<file path="src/rtl/risc_pkg.sv">
// Shared encodings for the risc fetch sequencer and the ctrl block:
// branch selector codes and the fetch FSM state encoding.
package risc_pkg;

  typedef enum logic [1:0] {
    BR_SEQ  = 2'b00,
    BR_ABS  = 2'b01,
    BR_REL  = 2'b10,
    BR_CALL = 2'b11
  } branch_e;

  typedef enum logic [1:0] {
    ST_FETCH  = 2'b00,
    ST_EXEC   = 2'b01,
    ST_HALTED = 2'b10
  } state_e;

endpackage

</file>
<file path="src/rtl/risc_fetch_seq_if.sv">
// Instruction-memory fetch handshake: the sequencer is the master, and the
// memory answers with ready and read data in the same cycle.
interface risc_fetch_seq_if #(
  parameter int XLEN = 16
) ();

  logic            imem_req;
  logic [XLEN-1:0] imem_addr;
  logic            imem_ready;
  logic [XLEN-1:0] imem_rdata;

  modport master (
    output imem_req,
    output imem_addr,
    input  imem_ready,
    input  imem_rdata
  );

  modport slave (
    input  imem_req,
    input  imem_addr,
    output imem_ready,
    output imem_rdata
  );

endinterface

</file>
<file path="src/rtl/risc_next_pc.sv">
// Combinational next-PC resolution: sequential, absolute, conditional relative and call.
// All arithmetic wraps modulo 2^XLEN.
module risc_next_pc
  import risc_pkg::*;
#(
  parameter int XLEN  = 16,
  parameter int IMM_W = 7
) (
  input  logic [XLEN-1:0]  pc,
  input  logic [1:0]       branch,
  input  logic [XLEN-1:0]  br_target,
  input  logic [IMM_W-1:0] br_imm,
  input  logic             br_cond,
  output logic [XLEN-1:0]  seq_pc,
  output logic [XLEN-1:0]  next_pc
);

  logic [XLEN-1:0] imm_sext_s;

  assign seq_pc     = pc + {{(XLEN-1){1'b0}}, 1'b1};
  assign imm_sext_s = {{(XLEN-IMM_W){br_imm[IMM_W-1]}}, br_imm};

  // Target selection by branch kind
  always_comb begin
    next_pc = seq_pc;
    case (branch_e'(branch))
      BR_SEQ:  next_pc = seq_pc;
      BR_ABS:  next_pc = br_target;
      BR_REL: begin
        if (br_cond) begin
          next_pc = seq_pc + imm_sext_s;
        end else begin
          next_pc = seq_pc;
        end
      end
      BR_CALL: next_pc = br_target;
      default: next_pc = seq_pc;
    endcase
  end

endmodule

</file>
<file path="src/rtl/risc_fetch_seq.sv">
// Multi-cycle instruction fetch / PC sequencer: FETCH over the imem handshake,
// hold IR in EXEC until ex_done, then commit halt, interrupt entry or branch.
module risc_fetch_seq
  import risc_pkg::*;
#(
  parameter int              XLEN       = 16,
  parameter int              IMM_W      = 7,
  parameter logic [XLEN-1:0] PROG_START = 16'h000F,
  parameter logic [XLEN-1:0] IRQ_VECTOR = 16'h0004
) (
  input  logic                 clk,
  input  logic                 rst,
  risc_fetch_seq_if.master     imem,
  output logic [XLEN-1:0]      ir,
  output logic                 ir_valid,
  input  logic                 ex_done,
  input  logic [1:0]           branch,
  input  logic [XLEN-1:0]      br_target,
  input  logic [IMM_W-1:0]     br_imm,
  input  logic                 br_cond,
  input  logic                 halt,
  input  logic                 irq,
  input  logic                 irq_reen,
  output logic                 irq_ack,
  output logic [XLEN-1:0]      epc,
  output logic [XLEN-1:0]      link_pc,
  output logic                 link_we,
  output logic [XLEN-1:0]      pc,
  output logic                 halted
);

  state_e          state_r;
  state_e          state_nx_s;
  logic            irq_en_r;
  logic            fetch_xfer_s;
  logic            commit_s;
  logic            do_halt_s;
  logic            take_irq_s;
  logic            do_link_s;
  logic [XLEN-1:0] seq_pc_s;
  logic [XLEN-1:0] next_pc_s;

  risc_next_pc #(
    .XLEN  (XLEN),
    .IMM_W (IMM_W)
  ) u_next_pc (
    .pc        (pc),
    .branch    (branch),
    .br_target (br_target),
    .br_imm    (br_imm),
    .br_cond   (br_cond),
    .seq_pc    (seq_pc_s),
    .next_pc   (next_pc_s)
  );

  assign imem.imem_addr = pc;

  // Halt outranks interrupt; the call link write survives interrupt entry
  assign do_halt_s  = commit_s && halt;
  assign take_irq_s = commit_s && !halt && irq && irq_en_r;
  assign do_link_s  = commit_s && !halt && (branch_e'(branch) == BR_CALL);

  // Next-state and handshake decode
  always_comb begin
    state_nx_s   = state_r;
    fetch_xfer_s = 1'b0;
    commit_s     = 1'b0;
    case (state_r)
      ST_FETCH: begin
        if (imem.imem_req && imem.imem_ready) begin
          fetch_xfer_s = 1'b1;
          state_nx_s   = ST_EXEC;
        end else begin
          state_nx_s   = ST_FETCH;
        end
      end
      ST_EXEC: begin
        if (ex_done) begin
          commit_s   = 1'b1;
          state_nx_s = halt ? ST_HALTED : ST_FETCH;
        end else begin
          state_nx_s = ST_EXEC;
        end
      end
      ST_HALTED: state_nx_s = ST_HALTED;
      default:   state_nx_s = ST_FETCH;
    endcase
  end

  // FSM state register
  always_ff @(posedge clk) begin
    if (!rst) begin
      state_r <= ST_FETCH;
    end else begin
      state_r <= state_nx_s;
    end
  end

  // Architectural registers; req/ir_valid are registered from the next state
  always_ff @(posedge clk) begin
    if (!rst) begin
      pc            <= PROG_START;
      ir            <= {XLEN{1'b0}};
      epc           <= {XLEN{1'b0}};
      link_pc       <= {XLEN{1'b0}};
      ir_valid      <= 1'b0;
      imem.imem_req <= 1'b0;
      irq_ack       <= 1'b0;
      link_we       <= 1'b0;
      halted        <= 1'b0;
      irq_en_r      <= 1'b1;
    end else begin
      imem.imem_req <= (state_nx_s == ST_FETCH);
      ir_valid      <= (state_nx_s == ST_EXEC);
      irq_ack       <= take_irq_s;
      link_we       <= do_link_s;
      if (fetch_xfer_s) begin
        ir <= imem.imem_rdata;
      end
      if (do_link_s) begin
        link_pc <= seq_pc_s;
      end
      if (do_halt_s) begin
        pc     <= seq_pc_s;
        halted <= 1'b1;
      end else if (take_irq_s) begin
        epc      <= next_pc_s;
        pc       <= IRQ_VECTOR;
        irq_en_r <= 1'b0;
      end else if (commit_s) begin
        pc <= next_pc_s;
        if (irq_reen) begin
          irq_en_r <= 1'b1;
        end
      end
    end
  end

endmodule

</file>
<file path="src/flat_wrapper.sv">
// flat-port wrapper written by rule: the top's interface ports become plain ports
module risc_fetch_seq_flat import risc_pkg::*;
#(
  parameter int              XLEN       = 16,
  parameter int              IMM_W      = 7,
  parameter logic [XLEN-1:0] PROG_START = 16'h000F,
  parameter logic [XLEN-1:0] IRQ_VECTOR = 16'h0004
)
  (clk, rst, ir, ir_valid, ex_done, branch, br_target, br_imm, br_cond, halt, irq, irq_reen, irq_ack, epc, link_pc, link_we, pc, halted, imem_imem_req, imem_imem_addr, imem_imem_ready, imem_imem_rdata);
  risc_fetch_seq_if #(.XLEN(XLEN)) imem_i ();
  input  logic clk;
  input  logic rst;
  output logic [XLEN-1:0] ir;
  output logic ir_valid;
  input  logic ex_done;
  input  logic [1:0] branch;
  input  logic [XLEN-1:0] br_target;
  input  logic [IMM_W-1:0] br_imm;
  input  logic br_cond;
  input  logic halt;
  input  logic irq;
  input  logic irq_reen;
  output logic irq_ack;
  output logic [XLEN-1:0] epc;
  output logic [XLEN-1:0] link_pc;
  output logic link_we;
  output logic [XLEN-1:0] pc;
  output logic halted;
  output wire logic [$bits(imem_i.imem_req)-1:0] imem_imem_req;
  output wire logic [$bits(imem_i.imem_addr)-1:0] imem_imem_addr;
  input wire logic [$bits(imem_i.imem_ready)-1:0] imem_imem_ready;
  input wire logic [$bits(imem_i.imem_rdata)-1:0] imem_imem_rdata;
  assign imem_imem_req = imem_i.imem_req;
  assign imem_imem_addr = imem_i.imem_addr;
  assign imem_i.imem_ready = imem_imem_ready;
  assign imem_i.imem_rdata = imem_imem_rdata;
  risc_fetch_seq #(.XLEN(XLEN), .IMM_W(IMM_W), .PROG_START(PROG_START), .IRQ_VECTOR(IRQ_VECTOR)) u_core (.clk(clk), .rst(rst), .imem(imem_i), .ir(ir), .ir_valid(ir_valid), .ex_done(ex_done), .branch(branch), .br_target(br_target), .br_imm(br_imm), .br_cond(br_cond), .halt(halt), .irq(irq), .irq_reen(irq_reen), .irq_ack(irq_ack), .epc(epc), .link_pc(link_pc), .link_we(link_we), .pc(pc), .halted(halted));
endmodule
</file>
<file path="config.mk">
export PLATFORM = ihp-sg13g2
export DESIGN_NAME = risc_fetch_seq_flat
export DESIGN_NICKNAME = d
export VERILOG_FILES = /design/src/rtl/risc_pkg.sv /design/src/rtl/risc_fetch_seq_if.sv /design/src/rtl/risc_next_pc.sv /design/src/rtl/risc_fetch_seq.sv /design/src/flat_wrapper.sv
export SDC_FILE = /design/constraint.sdc
export NUM_CORES = 1
export LEC_CHECK = 0
export ABC_AREA = 1
export ABC_CLOCK_PERIOD_IN_PS = 2550
export BUFFER_PORTS_ARGS = -buffer_cell sg13g2_buf_2
export CAP_MARGIN = 20
export CORE_UTILIZATION = 50
export DETAILED_ROUTE_END_ITERATION = 10
export PLACE_DENSITY = 0.79
export SYNTH_ARGS = -nofsm -noshare
export SYNTH_HDL_FRONTEND = slang
export SYNTH_SLANG_ARGS = --single-unit
</file>
<file path="constraint.sdc">
create_clock -name clk -period 2.55 [get_ports clk]
set_clock_uncertainty 0.15 [all_clocks]
set_input_delay 0 -clock clk [delete_from_list [all_inputs] [get_ports clk]]
set_output_delay 0 -clock clk [all_outputs]
set_load 0.02 [all_outputs]
</file>
<file path="ihp-sg13g2_excerpts/config.mk">
# Some lines of ihp-sg13g2/config.mk
# The design's config.mk overrides what is set with ?=.
export DONT_USE_CELLS += \
sg13g2_lgcp_1 \
sg13g2_sighold \
sg13g2_slgcp_1 \
sg13g2_dfrbp_2
export IO_PLACER_V ?= Metal2
export IO_PLACER_H ?= Metal3
export CORE_MARGIN ?= 17.5
export PLACE_DENSITY ?= 0.65
export MIN_ROUTING_LAYER    ?= Metal2
export MAX_ROUTING_LAYER    ?= Metal5
</file>
<file path="ihp-sg13g2_excerpts/tech.lef">
# Some lines of ihp-sg13g2/lef/sg13g2_tech.lef
LAYER Metal1
  TYPE ROUTING ;
  DIRECTION HORIZONTAL ;
  PITCH 0.42 ;
  WIDTH 0.16 ;
END Metal1
LAYER Metal2
  TYPE ROUTING ;
  DIRECTION VERTICAL ;
  PITCH 0.48 ;
  WIDTH 0.20 ;
END Metal2
LAYER Metal3
  TYPE ROUTING ;
  DIRECTION HORIZONTAL ;
  PITCH 0.42 ;
  WIDTH 0.20 ;
END Metal3
LAYER Metal4
  TYPE ROUTING ;
  DIRECTION VERTICAL ;
  PITCH 0.48 ;
  WIDTH 0.20 ;
END Metal4
LAYER Metal5
  TYPE ROUTING ;
  DIRECTION HORIZONTAL ;
  PITCH 0.42 ;
  WIDTH 0.20 ;
END Metal5
# Some lines of ihp-sg13g2/lef/sg13g2_stdcell.lef
SITE CoreSite
  CLASS CORE ;
  SIZE 0.48 BY 3.78 ;
END CoreSite
</file>
<file path="ihp-sg13g2_excerpts/setRC.tcl">
# Some lines of ihp-sg13g2/setRC.tcl
# Resistance in kohm and capacitance in pF, per um of wire. Final timing uses extracted values instead.
set_layer_rc -layer Metal2 -resistance 2.53519E-03 -capacitance 1.69121E-04
set_layer_rc -layer Metal3 -resistance 1.54329E-03 -capacitance 1.82832E-04
set_layer_rc -layer Metal4 -resistance 6.31424E-04 -capacitance 1.66454E-04
set_layer_rc -layer Metal5 -resistance 6.84051E-04 -capacitance 8.57431E-05
set_wire_rc -signal -resistance 2.07259E-03 -capacitance 1.73072E-04
set_wire_rc -clock -resistance 2.48603E-03 -capacitance 1.44812E-04
</file>
<file path="ihp-sg13g2_excerpts/cells.lib">
/* Parts of the Liberty data used for synthesis and timing (excerpt, values as in the source). It
   holds, for a selection of cell families, the type with the most total area after synthesis of the
   first run. Some cells of the worst setup path after layout of the first run are included. Some of
   that path's arcs have their delay table, in full. Everything else is left out. */
/* ihp-sg13g2/lib/sg13g2_stdcell_typ_1p20V_25C.lib */
library (sg13g2_stdcell_typ_1p20V_25C) {
  delay_model : table_lookup;
  capacitive_load_unit (1,pf);
  leakage_power_unit : "1pW";
  time_unit : "1ns";
  voltage_unit : "1V";
  nom_temperature : 25;
  nom_voltage : 1.2;
  operating_conditions (sg13g2_stdcell_typ_1p20V_25C) {
    process : 1;
    temperature : 25;
    voltage : 1.2;
  }
  lu_table_template (TIMING_DELAY_7x7ds1) {
    variable_1 : input_net_transition;
    variable_2 : total_output_net_capacitance;
  }
  cell (sg13g2_a21oi_1) {
    area : 9.072;
    cell_leakage_power : 114.477;
    pin (Y) {
      direction : "output";
      function : "!((A1*A2)+B1)";
      timing () {
        related_pin : "A1";
        timing_sense : negative_unate;
        timing_type : combinational;
        cell_fall (TIMING_DELAY_7x7ds1) {
          index_1 ("0.0186, 0.0966, 0.174, 0.3294, 0.6408, 1.263, 2.5074");
          index_2 ("0.001, 0.0234, 0.039, 0.0648, 0.108, 0.18, 0.3");
          values ( \
            "0.0394872, 0.134277, 0.198303, 0.303911, 0.480465, 0.77393, 1.26324", \
            "0.0686326, 0.176287, 0.240891, 0.346468, 0.522885, 0.816986, 1.30587", \
            "0.0868663, 0.213236, 0.281434, 0.38842, 0.564757, 0.85844, 1.34795", \
            "0.112125, 0.271752, 0.351187, 0.467424, 0.647851, 0.941855, 1.43065", \
            "0.147382, 0.359059, 0.459309, 0.598676, 0.801644, 1.10879, 1.59943", \
            "0.194549, 0.483526, 0.615471, 0.796653, 1.04631, 1.40214, 1.92879", \
            "0.256659, 0.649864, 0.832757, 1.07519, 1.40579, 1.85542, 2.48437" \
          );
        }
      }
    }
    pin (A1) {
      direction : "input";
      capacitance : 0.00301392;
      rise_capacitance : 0.00298592;
      fall_capacitance : 0.00304192;
    }
    pin (A2) {
      direction : "input";
      capacitance : 0.00304949;
      rise_capacitance : 0.00309582;
      fall_capacitance : 0.00300316;
    }
    pin (B1) {
      direction : "input";
      capacitance : 0.00287829;
      rise_capacitance : 0.0029488;
      fall_capacitance : 0.00280779;
    }
  }
  cell (sg13g2_dfrbpq_1) {
    area : 48.9888;
    cell_leakage_power : 510.516;
    pin (Q) {
      direction : "output";
      function : "IQ";
    }
    pin (CLK) {
      direction : "input";
      capacitance : 0.00276968;
      rise_capacitance : 0.00296935;
      fall_capacitance : 0.00253673;
    }
    pin (D) {
      direction : "input";
      capacitance : 0.00141962;
      rise_capacitance : 0.00140953;
      fall_capacitance : 0.00142972;
    }
    pin (RESET_B) {
      direction : "input";
      capacitance : 0.00508666;
      rise_capacitance : 0.00509659;
      fall_capacitance : 0.00507838;
    }
    ff (IQ,IQN) {
      clear : "RESET_B'";
      clocked_on : "CLK";
      next_state : "D";
    }
  }
  cell (sg13g2_inv_2) {
    area : 7.2576;
    pin (Y) {
      direction : "output";
      function : "!(A)";
      timing () {
        related_pin : "A";
        timing_sense : negative_unate;
        timing_type : combinational;
        cell_fall (TIMING_DELAY_7x7ds1) {
          index_1 ("0.0186, 0.0966, 0.174, 0.3294, 0.6408, 1.263, 2.5074");
          index_2 ("0.001, 0.0468, 0.078, 0.1296, 0.216, 0.36, 0.6");
          values ( \
            "0.0173028, 0.0716669, 0.106156, 0.163123, 0.258475, 0.417396, 0.68226", \
            "0.0342181, 0.117249, 0.15504, 0.213225, 0.308645, 0.46743, 0.732307", \
            "0.0429622, 0.15119, 0.195612, 0.259395, 0.357625, 0.516723, 0.781222", \
            "0.0539328, 0.201876, 0.259013, 0.336465, 0.4471, 0.613105, 0.878538", \
            "0.0687964, 0.27678, 0.354385, 0.456963, 0.594909, 0.787725, 1.07158", \
            "0.0883517, 0.380479, 0.491683, 0.632519, 0.819937, 1.06572, 1.40555", \
            "0.113438, 0.515765, 0.676644, 0.88139, 1.14059, 1.48104, 1.92428" \
          );
        }
      }
    }
    pin (A) {
      direction : "input";
      capacitance : 0.00567488;
      rise_capacitance : 0.0057764;
      fall_capacitance : 0.00557335;
    }
  }
  cell (sg13g2_nor2_2) {
    area : 10.8864;
    pin (Y) {
      direction : "output";
      function : "!(A+B)";
      timing () {
        related_pin : "B";
        timing_sense : negative_unate;
        timing_type : combinational;
        cell_rise (TIMING_DELAY_7x7ds1) {
          index_1 ("0.0186, 0.0966, 0.174, 0.3294, 0.6408, 1.263, 2.5074");
          index_2 ("0.001, 0.0234, 0.039, 0.0648, 0.108, 0.18, 0.3");
          values ( \
            "0.0310609, 0.0993172, 0.144975, 0.219761, 0.344584, 0.552478, 0.899323", \
            "0.0515849, 0.133242, 0.179925, 0.255235, 0.380412, 0.588677, 0.935714", \
            "0.062146, 0.161613, 0.212425, 0.289809, 0.415365, 0.623506, 0.970105", \
            "0.0767924, 0.204997, 0.266687, 0.354271, 0.486423, 0.696637, 1.04305", \
            "0.0960221, 0.26652, 0.346924, 0.456857, 0.612191, 0.839146, 1.19266", \
            "0.121341, 0.34647, 0.454533, 0.599503, 0.797765, 1.07213, 1.46405", \
            "0.153764, 0.45101, 0.594452, 0.790402, 1.05603, 1.41106, 1.90204" \
          );
        }
      }
    }
    pin (A) {
      direction : "input";
      capacitance : 0.00580332;
      rise_capacitance : 0.0057576;
      fall_capacitance : 0.00584904;
    }
    pin (B) {
      direction : "input";
      capacitance : 0.00560432;
      rise_capacitance : 0.00575112;
      fall_capacitance : 0.00545751;
    }
  }
  cell (sg13g2_o21ai_1) {
    area : 9.072;
    cell_leakage_power : 126.64;
    pin (Y) {
      direction : "output";
      function : "!((A1+A2)*B1)";
    }
    pin (A1) {
      direction : "input";
      capacitance : 0.00337155;
      rise_capacitance : 0.00346418;
      fall_capacitance : 0.00327892;
    }
    pin (A2) {
      direction : "input";
      capacitance : 0.0033406;
      rise_capacitance : 0.00352754;
      fall_capacitance : 0.00315366;
    }
    pin (B1) {
      direction : "input";
      capacitance : 0.00320963;
      rise_capacitance : 0.00329962;
      fall_capacitance : 0.00311964;
    }
  }
}
</file>
After elaboration in Yosys (flattened, before gate mapping):

Index checks and enable logic that the tools add are counted.

* word-level logic and storage cells: 52
* bits in registers: 72
* bits of input ports: 49

* bitwise operators: 1
* equality and inequality tests: 6
* reductions and logical operators: 16
* add/sub/neg operators: 2
* muxes and demuxes: 16

Operator list (number)
* 16-bit 2-to-1 mux: 4
* 16-bit case mux with 3 select lines: 1
* 16-bit by 1-bit adder with 16-bit output, second input constant: 1
* 16-bit adder: 1
* 1-bit 2-to-1 mux: 8
* 2-bit by 1-bit equality test with 1-bit output, second input constant: 3
* 2-bit equality test, second input constant: 3
* 1-bit logical AND: 6
* 2-bit logical NOT: 3
* 2-bit case mux with 3 select lines: 1
* 2-bit 2-to-1 mux: 2
* 2-bit nonzero test: 2
* 3-bit AND reduction: 1
* 3-bit nonzero test: 1
* 2-bit AND reduction: 1
* 2-bit OR reduction: 1
* 1-bit logical NOT: 1
* 1-bit inverter: 1

Depth between registers and ports, before layout:

Gate-level depths: netlist of the first run.

* depth in word-level cells: 7
* depth in mapped cells: 26
* gate-level depth less buffers: 25

Hierarchy:

Synthesis of the first run repeated with hierarchy kept, for this count alone.

* cells, all modules: 661
* area, all modules: 8714.5 µm²

By module, submodules not included
* risc_fetch_seq: times used 1, sequential area each 3478.2 µm², area each 6586.2 µm², cells an instance 430
* risc_next_pc: times used 1, sequential area each 0.0 µm², area each 2128.3 µm², cells an instance 231

Worst setup path before layout of the first run:

OpenSTA, ideal clock, no wires.

* kind: register -> register
* start: register u_core.pc[0] (netlist: u_core.imem.imem_addr[0])
* end: register u_core.pc[15] (netlist: u_core.imem.imem_addr[15])
* buffers on the path: 2
* required time: 2276 ps
* slack: 218 ps
* data arrival time: 2058 ps
* library setup time: 124 ps
* cell stages (with the launch flop): 25
* cells stage by stage: dfrbpq_1 -> buf_8 -> nand3_1 -> buf_4 -> nor3_2 -> nand2_2 -> nor2_2 -> inv_2 -> nor3_2 -> nand2_2 -> xnor2_1 -> inv_1 -> nand2_1 -> nand2_1 -> inv_1 -> nand3_1 -> nand2_1 -> nand3_1 -> nand2_2 -> nand3_1 -> nand2_2 -> nand3_1 -> nand3_1 -> nand3_1 -> a21oi_1

* cells in the longest elaborated chain, start to end: 7

Ends and longest elaborated chain
* start, declared: line risc_fetch_seq.sv:28 `output logic [XLEN-1:0] pc,`
* start signal, assigned: line risc_fetch_seq.sv:124 `pc <= seq_pc_s;`
* start signal, assigned: line risc_fetch_seq.sv:131 `pc <= next_pc_s;`
* 16-bit by 1-bit adder with 16-bit output (*): line risc_next_pc.sv:20 `assign seq_pc = pc + {{(XLEN-1){1'b0}}, 1'b1};`
* 16-bit adder: line risc_next_pc.sv:31 `next_pc = seq_pc + imm_sext_s;`
* 16-bit 2-to-1 mux: line risc_next_pc.sv:30 `if (br_cond) begin`
* 16-bit case mux with 3 select lines: line risc_next_pc.sv:26 `case (branch_e'(branch))`
* 16-bit 2-to-1 mux: line risc_fetch_seq.sv:130 `end else if (commit_s) begin`
* 16-bit 2-to-1 mux: line risc_fetch_seq.sv:126 `end else if (take_irq_s) begin`
* 16-bit 2-to-1 mux (*): line risc_fetch_seq.sv:123 `if (do_halt_s) begin`

Every way passes the cells marked *; elsewhere a longest branch is shown, timed or not. The select of a mux whose other input is x is not followed.
A chain may end at the register's enable or synchronous reset.

Worst setup path after layout of the first run:

* start: register u_core.pc[0] (netlist: u_core.imem.imem_addr[0])
* end: register u_core.epc[15]

* cells in the longest elaborated chain, start to end: 4

Ends and longest elaborated chain
* 16-bit by 1-bit adder with 16-bit output (*): line risc_next_pc.sv:20
* 16-bit adder: line risc_next_pc.sv:31
* 16-bit 2-to-1 mux: line risc_next_pc.sv:30
* 16-bit case mux with 3 select lines (*): line risc_next_pc.sv:26
* end signal, assigned: line risc_fetch_seq.sv:104 `epc <= {XLEN{1'b0}};`
* end signal, assigned: line risc_fetch_seq.sv:127 `epc <= next_pc_s;`
* end, declared: line risc_fetch_seq.sv:25 `output logic [XLEN-1:0] epc,`

Every way passes the cells marked *; elsewhere a longest branch is shown, timed or not.

Use of the excerpt's cells after synthesis of the first run:

Instances and area
* dfrbpq_1: number 71, area of all instances 3478.2 µm²
* a21oi_1: number 77, area of all instances 698.5 µm²
* o21ai_1: number 76, area of all instances 689.5 µm²
* nor2_2: number 5, area of all instances 54.4 µm²
* inv_2: number 6, area of all instances 43.5 µm²
* types not in the excerpt (23): number 349, area of all instances 2892.1 µm²
* all cells: number 584, area of all instances 7856.3 µm²

Slew, load and delay along the final worst setup path of the first run:

With extracted wires. A load is pins plus wire; the timer also models wire resistance, so a delay can differ from the table's value at that load.

* kind: register -> register
* launch clock arrival: 0.3333 ns

Arcs
* dfrbpq_2: timing arc CLK to Q, edges rise to rise, input wire delay 0.0000 ns, input slew 0.0357 ns, fanout 3, output load 0.0242 pF, arc delay 0.2119 ns
* nand3_1: timing arc C to Y, edges rise to fall, input wire delay 0.0004 ns, input slew 0.0609 ns, fanout 2, output load 0.0152 pF, arc delay 0.1586 ns
* nor3_2: timing arc C to Y, edges fall to rise, input wire delay 0.0003 ns, input slew 0.1460 ns, fanout 3, output load 0.0164 pF, arc delay 0.1538 ns
* nand2_2: timing arc B to Y, edges rise to fall, input wire delay 0.0002 ns, input slew 0.1469 ns, fanout 2, output load 0.0130 pF, arc delay 0.0987 ns
* nor2_2: timing arc B to Y, edges fall to rise, input wire delay 0.0001 ns, input slew 0.0617 ns, fanout 2, output load 0.0125 pF, arc delay 0.0812 ns
* inv_2: timing arc A to Y, edges rise to fall, input wire delay 0.0000 ns, input slew 0.0728 ns, fanout 2, output load 0.0096 pF, arc delay 0.0429 ns
* nor3_2: timing arc B to Y, edges fall to rise, input wire delay 0.0000 ns, input slew 0.0289 ns, fanout 3, output load 0.0152 pF, arc delay 0.1314 ns
* nand2_2: timing arc B to Y, edges rise to fall, input wire delay 0.0002 ns, input slew 0.1285 ns, fanout 2, output load 0.0119 pF, arc delay 0.0915 ns
* nor2_2: timing arc B to Y, edges fall to rise, input wire delay 0.0001 ns, input slew 0.0564 ns, fanout 2, output load 0.0133 pF, arc delay 0.0820 ns
* inv_2: timing arc A to Y, edges rise to fall, input wire delay 0.0001 ns, input slew 0.0752 ns, fanout 1, output load 0.0078 pF, arc delay 0.0407 ns
* nor2_2: timing arc B to Y, edges fall to rise, input wire delay 0.0001 ns, input slew 0.0269 ns, fanout 2, output load 0.0200 pF, arc delay 0.0922 ns
* inv_2: timing arc A to Y, edges rise to fall, input wire delay 0.0004 ns, input slew 0.0995 ns, fanout 2, output load 0.0130 pF, arc delay 0.0565 ns
* nor3_2: timing arc B to Y, edges fall to rise, input wire delay 0.0001 ns, input slew 0.0386 ns, fanout 3, output load 0.0234 pF, arc delay 0.1717 ns
* xor2_1: timing arc B to X, edges rise to fall, input wire delay 0.0002 ns, input slew 0.1778 ns, fanout 5, output load 0.0310 pF, arc delay 0.2476 ns
* nor2_1: timing arc B to Y, edges fall to rise, input wire delay 0.0006 ns, input slew 0.2062 ns, fanout 1, output load 0.0073 pF, arc delay 0.1230 ns
* nand3_1: timing arc A to Y, edges rise to fall, input wire delay 0.0001 ns, input slew 0.1037 ns, fanout 1, output load 0.0124 pF, arc delay 0.1472 ns
* a21oi_2: timing arc A1 to Y, edges fall to rise, input wire delay 0.0003 ns, input slew 0.1310 ns, fanout 2, output load 0.0117 pF, arc delay 0.1080 ns
* nand2_2: timing arc A to Y, edges rise to fall, input wire delay 0.0001 ns, input slew 0.0865 ns, fanout 1, output load 0.0086 pF, arc delay 0.0657 ns
* nand2_2: timing arc A to Y, edges fall to rise, input wire delay 0.0001 ns, input slew 0.0481 ns, fanout 1, output load 0.0040 pF, arc delay 0.0324 ns
* nand3_1: timing arc A to Y, edges rise to fall, input wire delay 0.0000 ns, input slew 0.0303 ns, fanout 2, output load 0.0102 pF, arc delay 0.1047 ns
* nand2_1: timing arc A to Y, edges fall to rise, input wire delay 0.0001 ns, input slew 0.1095 ns, fanout 1, output load 0.0072 pF, arc delay 0.0703 ns
* a21oi_1: timing arc A1 to Y, edges rise to fall, input wire delay 0.0001 ns, input slew 0.0543 ns, fanout 1, output load 0.0025 pF, arc delay 0.0596 ns

* data arrival time: 2.7087 ns
* required time: 2.6088 ns
* slack: -0.0999 ns

==> impl_results.md, run 1 <==
- Metal2 usage: 28.3%
- Initial antenna violation count: 0
- Max cap viols: 0
- Clock sink total: 71
- CP max stage delay: 0.25 ns
- RR Endpoint: u_core.epc[15]
- PnR worst setup slack: -0.0999 ns
- Longest Clk Path Bufs: 2
- Setup CP Type: reg -> reg
- Nets@finish: 951
- Yosys cell types: 28
- Crit-path most repeated cell: nand2_2
- WL per Instance: 24.9 um
- Drt pass-1 iters: 5
- Failing checks: fanout limit, setup timing
- Period Utilization, post-route: 104%
- Hold Startpoint: br_imm[5]
- Delay-heaviest family, CP: simple AND/OR/NAND/NOR gates
- Final Wtd Congestion: 0.521
- CP max FO: 5
- Die Wd: 160 um
- CP Buf/Inv Count: 3
- Dpl cell area: 9510 um2
- First DRT Iteration DRCs: 457
- Num ports: 134
- Hold EP: u_core.epc[6]
- Vias per cell: 5.74
- Area Growth Syn to Fin: 44.0%
- RSZ-0062 raised after global routing: true
- Final core occ: 74.9%
- Vias: 5216
- Synth Instances: 584
- Comb power frac: 15.9%
- Clk root buf: buf_4
- Worst-Skew Late Latency: 0.34 ns
- Most used DFF post-synth: dfrbpq_1
- Crit end category: register
- Number of synthesized register bits: 71
- Sequential area share after synthesis: 44.3%
- Synth top area share: 44.3%
- Hold_ws: 0.0852 ns
- Core Region: 15100 um2
- Worst reg2reg path depth: 21
- DIE AREA: 25700 um2
- Worst Tran Pin Value: 0.416 ns
- WL final: 22700 um
- Rel. slew slack: 83.4%
- Final Max Tran Viols: 0
- Residual DRC count: 0
- Starting Density: 52.0%
- First-pass GRT wire length: 32600 um
- Largest net degree at the start of global routing: 17
- Finished Cell Area: 11300 um2
- CTS H-tree lvls: 4
- Cell taking the most area after synthesis: dfrbpq_1
- PwrDens: 250 nW/um2
- # fillers: 632
- Avg Cell Area, Syn: 13.5 um2
- Most common cell in the netlist: a21oi_1
- Metal4 GRT Util: 0.882%
- P_int: 2220 uW
- Vias in the first global route: 4794
- # diodes: 0
- Lkg Pwr: 0.328 uW
- Tmin final: 2.65 ns
- Final Non-Filler Cells: 909
- Final Hold Violating Endpoints: 0
- Crit-path cells: nand3_1 > nor3_2 > nand2_2 > nor2_2 > inv_2 > nor3_2 > nand2_2 > nor2_2 > inv_2 > nor2_2 > inv_2 > nor3_2 > xor2_1 > nor2_1 > nand3_1 > a21oi_2 > nand2_2 > nand2_2 > nand3_1 > nand2_1 > a21oi_1
- Hold Path Class: in -> reg
- Final setup viols: 6
- Critical Path AT: 2.71 ns
- Chip height: 160 um
- Share of cells above drive strength 1: 23.2%
- Placed insts: 782
- RR Startpoint: u_core.imem.imem_addr[0]
- Clock power frac: 28.7%
- Remaining global-route overflow: 0
- Global routing usage on Metal3: 17.0%
- Dpl ws: -0.0820 ns
- Row count: 32
- Hold Crit Depth: 8
- Num CTS Buffers: 17
- Sequential share of power: 55.4%
- CP Launch Type: register
- Slowest cell on the critical path: xor2_1
- Top cells by count, synth: a21oi_1 (77), o21ai_1 (76), dfrbpq_1 (71), nand2_1 (71), inv_1 (64)
- Fmax achieved: 377 MHz
- Detailed placer's ending HPWL: 15500 um
- Switching Fraction: 21.3%
- Flop2flop setup slack: -0.1 ns
- Gr usage total: 11.2%
- CTS tree: built
- VDD IR-drop max: 7.41 mV
- Num tapcells: 0
- Most used routing layer: Metal2
- Top cells by area, synth: dfrbpq_1 (44%), a21oi_1 (8.9%), o21ai_1 (8.8%), nand2_1 (6.6%), nor2_1 (5.5%)
- Max-fanout violation count: 1
- Port Buffers: 133
- Post-route ant nets: 0
- Switching pwr: 603 uW
- Synth warn: 1
- Worst EP required: 2.61 ns
- Mapped cell area: 7860 um2
- Clock transition at path regs: 0.04 ns
- Outcome: complete, but fails checks
-- cells by family (layout without fill, tap and decap cells) --
logic type,after synthesis,after routing,share of synthesized area (%)
AND/OR/NAND/NOR,199,199,20.7
XOR/XNOR,28,28,5.17
other,1,71,0.0924
AO/OA/AOI/OAI,165,165,19.8
flip-flops,71,71,44.3
buffers and inverters,120,375,9.95
-- layer usage --
layer | part of all wire, % | routed length, um
Metal3 | 42 | 9510
Metal4 | 9.7 | 2200
Metal2 | 48 | 10900
Metal5 | 0.093 | 21
-- sequential cells by signal (all words and copies together), names as in the netlist --
signal                 count
u_core.epc                16
u_core.link_pc            16
u_core.link_we             1
u_core.imem.imem_addr     16
u_core.irq_en_r            1
u_core.state_r             2
u_core.imem.imem_req       1
u_core.irq_ack             1
u_core.halted              1
u_core.ir                 16
-- final cells by class --
class,instances,area [um2],share of cell area (%)
multi-input cells,392,3680,32.5
clock inverters,9,49.0,0.433
repair buffers,279,2790,24.7
flip-flops and latches,71,3480,30.8
clock buffers,17,392,3.46
inverters,70,399,3.53
tie cells,71,515,4.55
-- worst max-delay path by stage --
| stage | from | to | slack [ns] | depth (start not counted) |
|---|---|---|---|---|
| floorplan | u_core.imem.imem_addr[0] | u_core.imem.imem_addr[15] | 0.22 | 24 |
| global placement | u_core.imem.imem_addr[0] | u_core.imem.imem_addr[15] | 0.009 | 25 |
| detailed placement | u_core.imem.imem_addr[0] | u_core.epc[15] | -0.08 | 26 |
| CTS | u_core.imem.imem_addr[1] | u_core.epc[15] | 0.004 | 21 |
| global route | u_core.imem.imem_addr[0] | u_core.epc[15] | -0.22 | 21 |
| finish | u_core.imem.imem_addr[0] | u_core.epc[15] | -0.1 | 21 |
-- power groups by stage --
stage	combinational, uW	clock (uW)	sequential, uW
after global placement	326	0	1580
after floorplan	200	0	1600
after detailed placement	334	0	1580
after CTS	396	817	1560
after global routing	482	877	1570
final	448	812	1570
-- metrics by stage --
stage                     power, uW  TNS, ns
after floorplan                1800        0
after global placement         1900        0
after detailed placement       1910   -0.204
after CTS                      2780        0
after global routing           2930    -1.24
final                          2830   -0.360
-- placed cells by master, fill, tap and decap left out, types with 10 or more instances in the layout --
cell           synthesis  layout
nand3_1               28      28
inv_2                  6      10
xnor2_1               19      19
dfrbpq_1              71      68
buf_1                 46      84
nand2_2                9      23
buf_8                  1      17
a21oi_1               77      72
nand2_1               71      57
buf_2                  2     139
dlygate4sd3_1          0      55
nor2_1                60      59
inv_1                 64      69
tiehi                  1      71
o21ai_1               76      76
-- worst register-to-register path: stages, from the launching register on --
cell and delay [ns]:
dfrbpq_2 0.21, nand3_1 0.16, nor3_2 0.15, nand2_2 0.10, nor2_2 0.08, inv_2 0.04
nor3_2 0.13, nand2_2 0.09, nor2_2 0.08, inv_2 0.04, nor2_2 0.09, inv_2 0.06
nor3_2 0.17, xor2_1 0.25, nor2_1 0.12, nand3_1 0.15, a21oi_2 0.11, nand2_2 0.07
nand2_2 0.03, nand3_1 0.10, nand2_1 0.07, a21oi_1 0.06
-- what timing repair did --
action | in CTS | in global routing
pin swaps | 5 | 28
resized for setup | 6 | 29
setup endpoints to repair | 6 | 10
hold endpoints to repair | 60 | 0
gates cloned | 0 | 0
hold buffers | 55 | 0
setup buffers | 5 | 41
Note: power is estimated with default switching activity, not from simulation.
==> inputs of run 2 (changes only) <==
Settings changed: CAP_MARGIN 20 to default, MAX_ROUTING_LAYER from default to Metal4.
==> impl_results.md, run 2 (synthesis results as in run 1) <==
- Outcome: complete, but fails checks
- Failing checks: fanout limit, setup timing
- WL per Instance: 24.9 um (-0.11%)
- DRT Metal2 WL: 11100 um (+1.9%)
- Share of cells above drive strength 1: 23.0% (-0.25 points)
- Gr usage total: 15.5% (+4.4 points)
- Row count: 32 (unchanged)
- CP Launch Type: register
- Rel. slew slack: 82.8% (-0.63 points)
- Drt pass-1 iters: 4 (-1)
- WL final: 22700 um (about the same)
- Core Region: 15100 um2 (unchanged)
- Starting Density: 52.0% (unchanged)
- Final Non-Filler Cells: 910 (+0.11%)
- Period Utilization, post-route: 104% (-0.14 points)
- CTS H-tree lvls: 4 (unchanged)
- Vias in the first global route: 4821 (+0.56%)
- Post-route ant nets: 0 (unchanged)
- CTS tree: built
- Clock transition at path regs: 0.04 ns (about the same)
- Worst Tran Pin Value: 0.432 ns (+0.0157 ns)
- CP max FO: 5 (unchanged)
- First DRT Iteration DRCs: 505 (+11%)
- Max cap viols: 0 (unchanged)
- Initial antenna violation count: 0 (unchanged)
- Nets@finish: 952 (+0.11%)
- Crit end category: register
- Routed wl Metal4: 2010 um (-8.8%)
- Commonest non-fill, non-tap cell in the layout: buf_2
- VDD IR-drop max: 7.47 mV (+0.90%)
- Fmax achieved: 378 MHz (+0.13%)
- Vias: 5182 (-0.65%)
- Vias per cell: 5.69 (-0.76%)
- Die Wd: 160 um (unchanged)
- Num CTS Buffers: 17 (unchanged)
- Hold_ws: 0.0799 ns (-0.00526 ns)
- PnR worst setup slack: -0.0964 ns (+0.00349 ns)
- Hold Startpoint: br_imm[5]
- Max-fanout violation count: 1 (unchanged)
- Setup CP Type: reg -> reg
- Longest Clk Path Bufs: 2 (unchanged)
- Placed insts: 782 (unchanged)
- RSZ-0062 raised after global routing: true
- Final setup viols: 6 (unchanged)
- Dpl ws: -0.0820 ns (unchanged)
- Detailed placer's ending HPWL: 15500 um (unchanged)
- Most frequent cells in the layout: buf_2 (139), buf_1 (85), o21ai_1 (76)
- CP Launch Point: u_core.imem.imem_addr[0]
- Num ports: 134 (unchanged)
- Metal3 WL post-DR: 9520 um (+0.11%)
- Setup TNS: -0.381 ns (-0.0211 ns)
- Hold Path Class: in -> reg
- Worst EP required: 2.62 ns (about the same)
- Clock sink total: 71 (unchanged)
- Num tapcells: 0 (unchanged)
- Worst-Skew Late Latency: 0.34 ns (about the same)
- Lkg Pwr: 0.328 uW (about the same)
- Area Growth Syn to Fin: 44.0% (about the same)
- Residual DRC count: 0 (unchanged)
- Port Buffers: 133 (unchanged)
- # diodes: 0 (unchanged)
- Largest net degree at the start of global routing: 17 (unchanged)
- Tmin final: 2.65 ns (-0.00349 ns)
- PwrDens: 250 nW/um2 (about the same)
- RR Startpoint: u_core.imem.imem_addr[0]
- Final Wtd Congestion: 0.650 (+25%)
- First-pass GRT wire length: 32700 um (+0.29%)
- Final Max Tran Viols: 0 (unchanged)
- Final Hold Violating Endpoints: 0 (unchanged)
- DIE AREA: 25700 um2 (unchanged)
- Critical Path AT: 2.72 ns (about the same)
- Chip height: 160 um (unchanged)
- Clk root buf: buf_4
- Remaining global-route overflow: 0 (unchanged)
run 2: power breakdown:
group	total, uW	switching, uW	internal (uW)
combinational	449	257	191
sequential	1570	17.9	1550
clock	812	329	483
total	2830	604	2220
run 2: path summary, 6_finish.rpt:
check	endpoint	slack, ns	depth (start not counted)
max	u_core.imem.imem_addr[15]	-0.1	20
min	u_core.epc[6]	0.08	8
max reg2reg	u_core.imem.imem_addr[15]	-0.1	20
min reg2reg	u_core.ir[10]	0.14	2
run 2: worst max-delay path, cell delays in order (launching register included):
cell and delay (ns):
dfrbpq_2 0.21, nand3_1 0.15, nor3_2 0.15, nand2_2 0.10, nor2_2 0.08, inv_2 0.04, nor3_2 0.13, nand2_2 0.09
nor2_2 0.08, inv_2 0.04, nor2_2 0.09, inv_2 0.06, nor3_2 0.17, xor2_1 0.25, nor2_1 0.12, nand3_1 0.15
a21oi_2 0.11, nand3_1 0.09, nand3_1 0.08, nand3_1 0.08, a21oi_1 0.08
run 2: layout make-up:
type,instances,area (um2)
Clock buffer,17,392
Inverter,70,399
Timing Repair Buffer,280,2800
Sequential cell,71,3480
Tie cell,71,515
Multi-Input combinational cell,392,3670
Fill cell,632,3780
Clock inverter,9,49.0
run 2: timing repair:
item	4_1_cts	5_1_grt
endpoints found under the setup margin	6	10
pin swaps	5	28
setup buffers	5	42
endpoints found under the hold margin	60	0
hold buffers	55	0
resized for setup	6	27
run 2: layer usage:
metal,part of all wire [%],up-vias,GRT usage [%]
Metal1,-,2524,-
Metal2,49,2347,28.2
Metal3,42,311,17.0
Metal4,8.9,0,0.952
Metal5,0,-,-
run 2: per-stage QoR:
step                util [%]  power, uW  cell area [um2]
detailed placement      63.0       1910             9510
CTS                     72.3       2780            10900
finish                  74.9       2830            11300
global route            74.9       2930            11300
global placement        63.0       1900             9510
floorplan                  -       1800             8360
==> inputs of run 3 (changes only) <==
Settings changed: CAP_MARGIN from default to 15, PLACE_DENSITY 0.79 to 0.77.
==> impl_results.md, run 3 (synthesis results as in run 1) <==
- Outcome: complete, but fails checks
- Failing checks: fanout limit, setup timing
- Tmin final: 2.61 ns (-0.0342 ns)
- RSZ-0062 raised after global routing: true
- Clk root buf: buf_4
- WL final: 22400 um (-1.3%)
- Gr usage total: 15.2% (-0.37 points)
- Max cap viols: 0 (unchanged)
- Clock sink total: 71 (unchanged)
- WL per Instance: 24.2 um (-2.9%)
- Chip height: 160 um (unchanged)
- Num ports: 134 (unchanged)
- First-pass GRT wire length: 32100 um (-1.8%)
- CP Depth: 22 (+10%)
- DRT Metal2 WL: 11400 um (+2.2%)
- Port Buffers: 133 (unchanged)
- Num tapcells: 0 (unchanged)
- Num CTS Buffers: 17 (unchanged)
- Longest Clk Path Bufs: 2 (unchanged)
- Sequential share of power: 55.3% (about the same)
- Clock transition at path regs: 0.03 ns (about the same)
- Worst EP required: 2.61 ns (about the same)
- Crit-path cells: nand3_1 > nor3_2 > nand2_2 > nor2_2 > inv_2 > nor3_2 > buf_1 > xnor2_1 > inv_2 > nand2_2 > nor2b_2 > nand3_1 > nand2_2 > nand3_1 > nand2_2 > nand3_1 > nand2_2 > nand2_1 > nand2_1 > nand3_1 > nand2_1 > a21oi_2
- CTS tree: built
- Commonest non-fill, non-tap cell in the layout: buf_2
- Largest net degree at the start of global routing: 17 (unchanged)
- CTS H-tree lvls: 4 (unchanged)
- Routed wl Metal4: 1380 um (-31%)
- Comb power frac: 15.7% (-0.2 points)
- Drt pass-1 iters: 5 (+1)
- Post-route ant nets: 0 (unchanged)
- Share of cells above drive strength 1: 22.6% (-0.37 points)
- Clock power frac: 29.0% (+0.3 points)
- Worst-Skew Late Latency: 0.34 ns (about the same)
- # diodes: 0 (unchanged)
- Critical Path AT: 2.67 ns (-0.05 ns)
- PnR worst setup slack: -0.0622 ns (+0.0342 ns)
- Final Max Tran Viols: 0 (unchanged)
- First DRT Iteration DRCs: 466 (-7.7%)
- Final setup viols: 2 (-4)
- Core Region: 15100 um2 (unchanged)
- Hold Startpoint: br_imm[4]
- CP max FO: 5 (unchanged)
- Switching Fraction: 21.4% (+0.042 points)
- Lkg Pwr: 0.315 uW (-4.0%)
- RR Startpoint: u_core.imem.imem_addr[0]
- Flop2flop setup slack: -0.06 ns (+0.03 ns)
- Setup CP Type: reg -> reg
- CP max stage delay: 0.21 ns (-0.04 ns)
- Most frequent cells in the layout: buf_2 (136), buf_1 (100), o21ai_1 (76)
- Switching pwr: 606 uW (+0.31%)
- Detailed placer's ending HPWL: 15300 um (-1.0%)
- CP Buf/Inv Count: 3 (unchanged)
- Hold Path Class: in -> reg
- Crit end category: register
- Rel. slew slack: 83.7% (+0.88 points)
- Row count: 32 (unchanged)
- Nets@finish: 967 (+1.6%)
- CP Launch Type: register
- PwrDens: 247 nW/um2 (-1.0%)
- RR Endpoint: u_core.epc[15]
- Worst reg2reg path depth: 22 (+10%)
- DIE AREA: 25700 um2 (unchanged)
- P_int: 2220 uW (about the same)
- Worst Tran Pin Value: 0.410 ns (-0.0220 ns)
- VDD IR-drop max: 4.96 mV (-34%)
- Period Utilization, post-route: 102% (-1.3 points)
- Fmax achieved: 383 MHz (+1.3%)
- Slowest cell on the critical path: dfrbpq_2
- Final Hold Violating Endpoints: 0 (unchanged)
- CP Launch Point: u_core.imem.imem_addr[0]
- Final Wtd Congestion: 0.665 (+2.3%)
- Final Non-Filler Cells: 925 (+1.6%)
- Critical Path Sink: u_core.epc[15]
- Vias: 5233 (+0.98%)
- Remaining global-route overflow: 0 (unchanged)
- Metal3 WL post-DR: 9610 um (+0.87%)
- Die Wd: 160 um (unchanged)
- Vias in the first global route: 4814 (-0.15%)
- Area Growth Syn to Fin: 45.6%
- Max-fanout violation count: 1 (unchanged)
- Initial antenna violation count: 0 (unchanged)
- Delay-heaviest family, CP: simple AND/OR/NAND/NOR gates
- Vias per cell: 5.66 (-0.65%)
- Placed insts: 785 (+0.38%)
- Starting Density: 52.0% (unchanged)
- Total power: 2830 uW (+0.12%)
- Residual DRC count: 0 (unchanged)
==> run 3: area by class of cell <==
cell class / instances / area, um2
Clock buffer: 17 / 392
Clock inverter: 9 / 49.0
Fill cell: 653 / 3650
Inverter: 70 / 401
Multi-Input combinational cell: 392 / 3680
Sequential cell: 71 / 3480
Tie cell: 71 / 515
Timing Repair Buffer: 295 / 2920
==> run 3: how the worst min path moves through the flow <==
stage	endpoint	cells after the start	slack, ns
2_1_floorplan	u_core.ir[0]	2	-0.009
3_3_place_gp	u_core.ir[9]	3	0.06
3_5_place_dp	u_core.ir[9]	3	0.06
4_1_cts	u_core.epc[4]	7	0.05
5_1_grt	u_core.ir[15]	4	0.08
6_report	u_core.epc[4]	7	0.08
==> run 3: metal layers <==
metal	vias up	global-route usage, %	share of wire (%)
Metal5	-	-	0
Metal4	0	0.406	6.2
Metal3	266	17.3	43
Metal2	2420	27.1	51
Metal1	2547	-	-
==> run 3: worst reg2reg max path: stages, from the launching register on <==
cell and delay, ns:
dfrbpq_2 0.21, nand3_1 0.16, nor3_2 0.16, nand2_2 0.09
nor2_2 0.08, inv_2 0.04, nor3_2 0.14, buf_1 0.11
xnor2_1 0.15, inv_2 0.10, nand2_2 0.05, nor2b_2 0.13
nand3_1 0.12, nand2_2 0.06, nand3_1 0.15, nand2_2 0.08
nand3_1 0.12, nand2_2 0.06, nand2_1 0.06, nand2_1 0.04
nand3_1 0.11, nand2_1 0.07, a21oi_2 0.05
==> run 3: per-stage QoR <==
stage                     util (%)  instance area [um2]  setup TNS [ns]  hold slack (ns)  setup slack [ns]
final                         75.8                11400          -0.123           0.0804           -0.0622
after global routing          75.8                11400           -1.08           0.0752            -0.175
after CTS                     72.3                10900               0           0.0535            0.0179
after detailed placement      63.1                 9530         -0.0103           0.0637          -0.00685
after global placement        63.1                 9530               0           0.0571             0.102
after floorplan                  -                 8360               0         -0.00901             0.218
==> run 3: power groups by stage <==
stage	combinational, uW	sequential, uW	clock (uW)
CTS	393	1560	820
detailed placement	334	1580	0
global placement	328	1580	0
finish	445	1570	820
floorplan	200	1600	0
global route	480	1570	875
==> run 3: timing repair <==
item | in CTS | in global routing
setup buffers | 0 | 58
pin swaps | 0 | 31
hold buffers | 58 | 0
setup endpoints to repair | 2 | 12
endpoints found under the hold margin | 61 | 0
gates resized for setup | 1 | 33
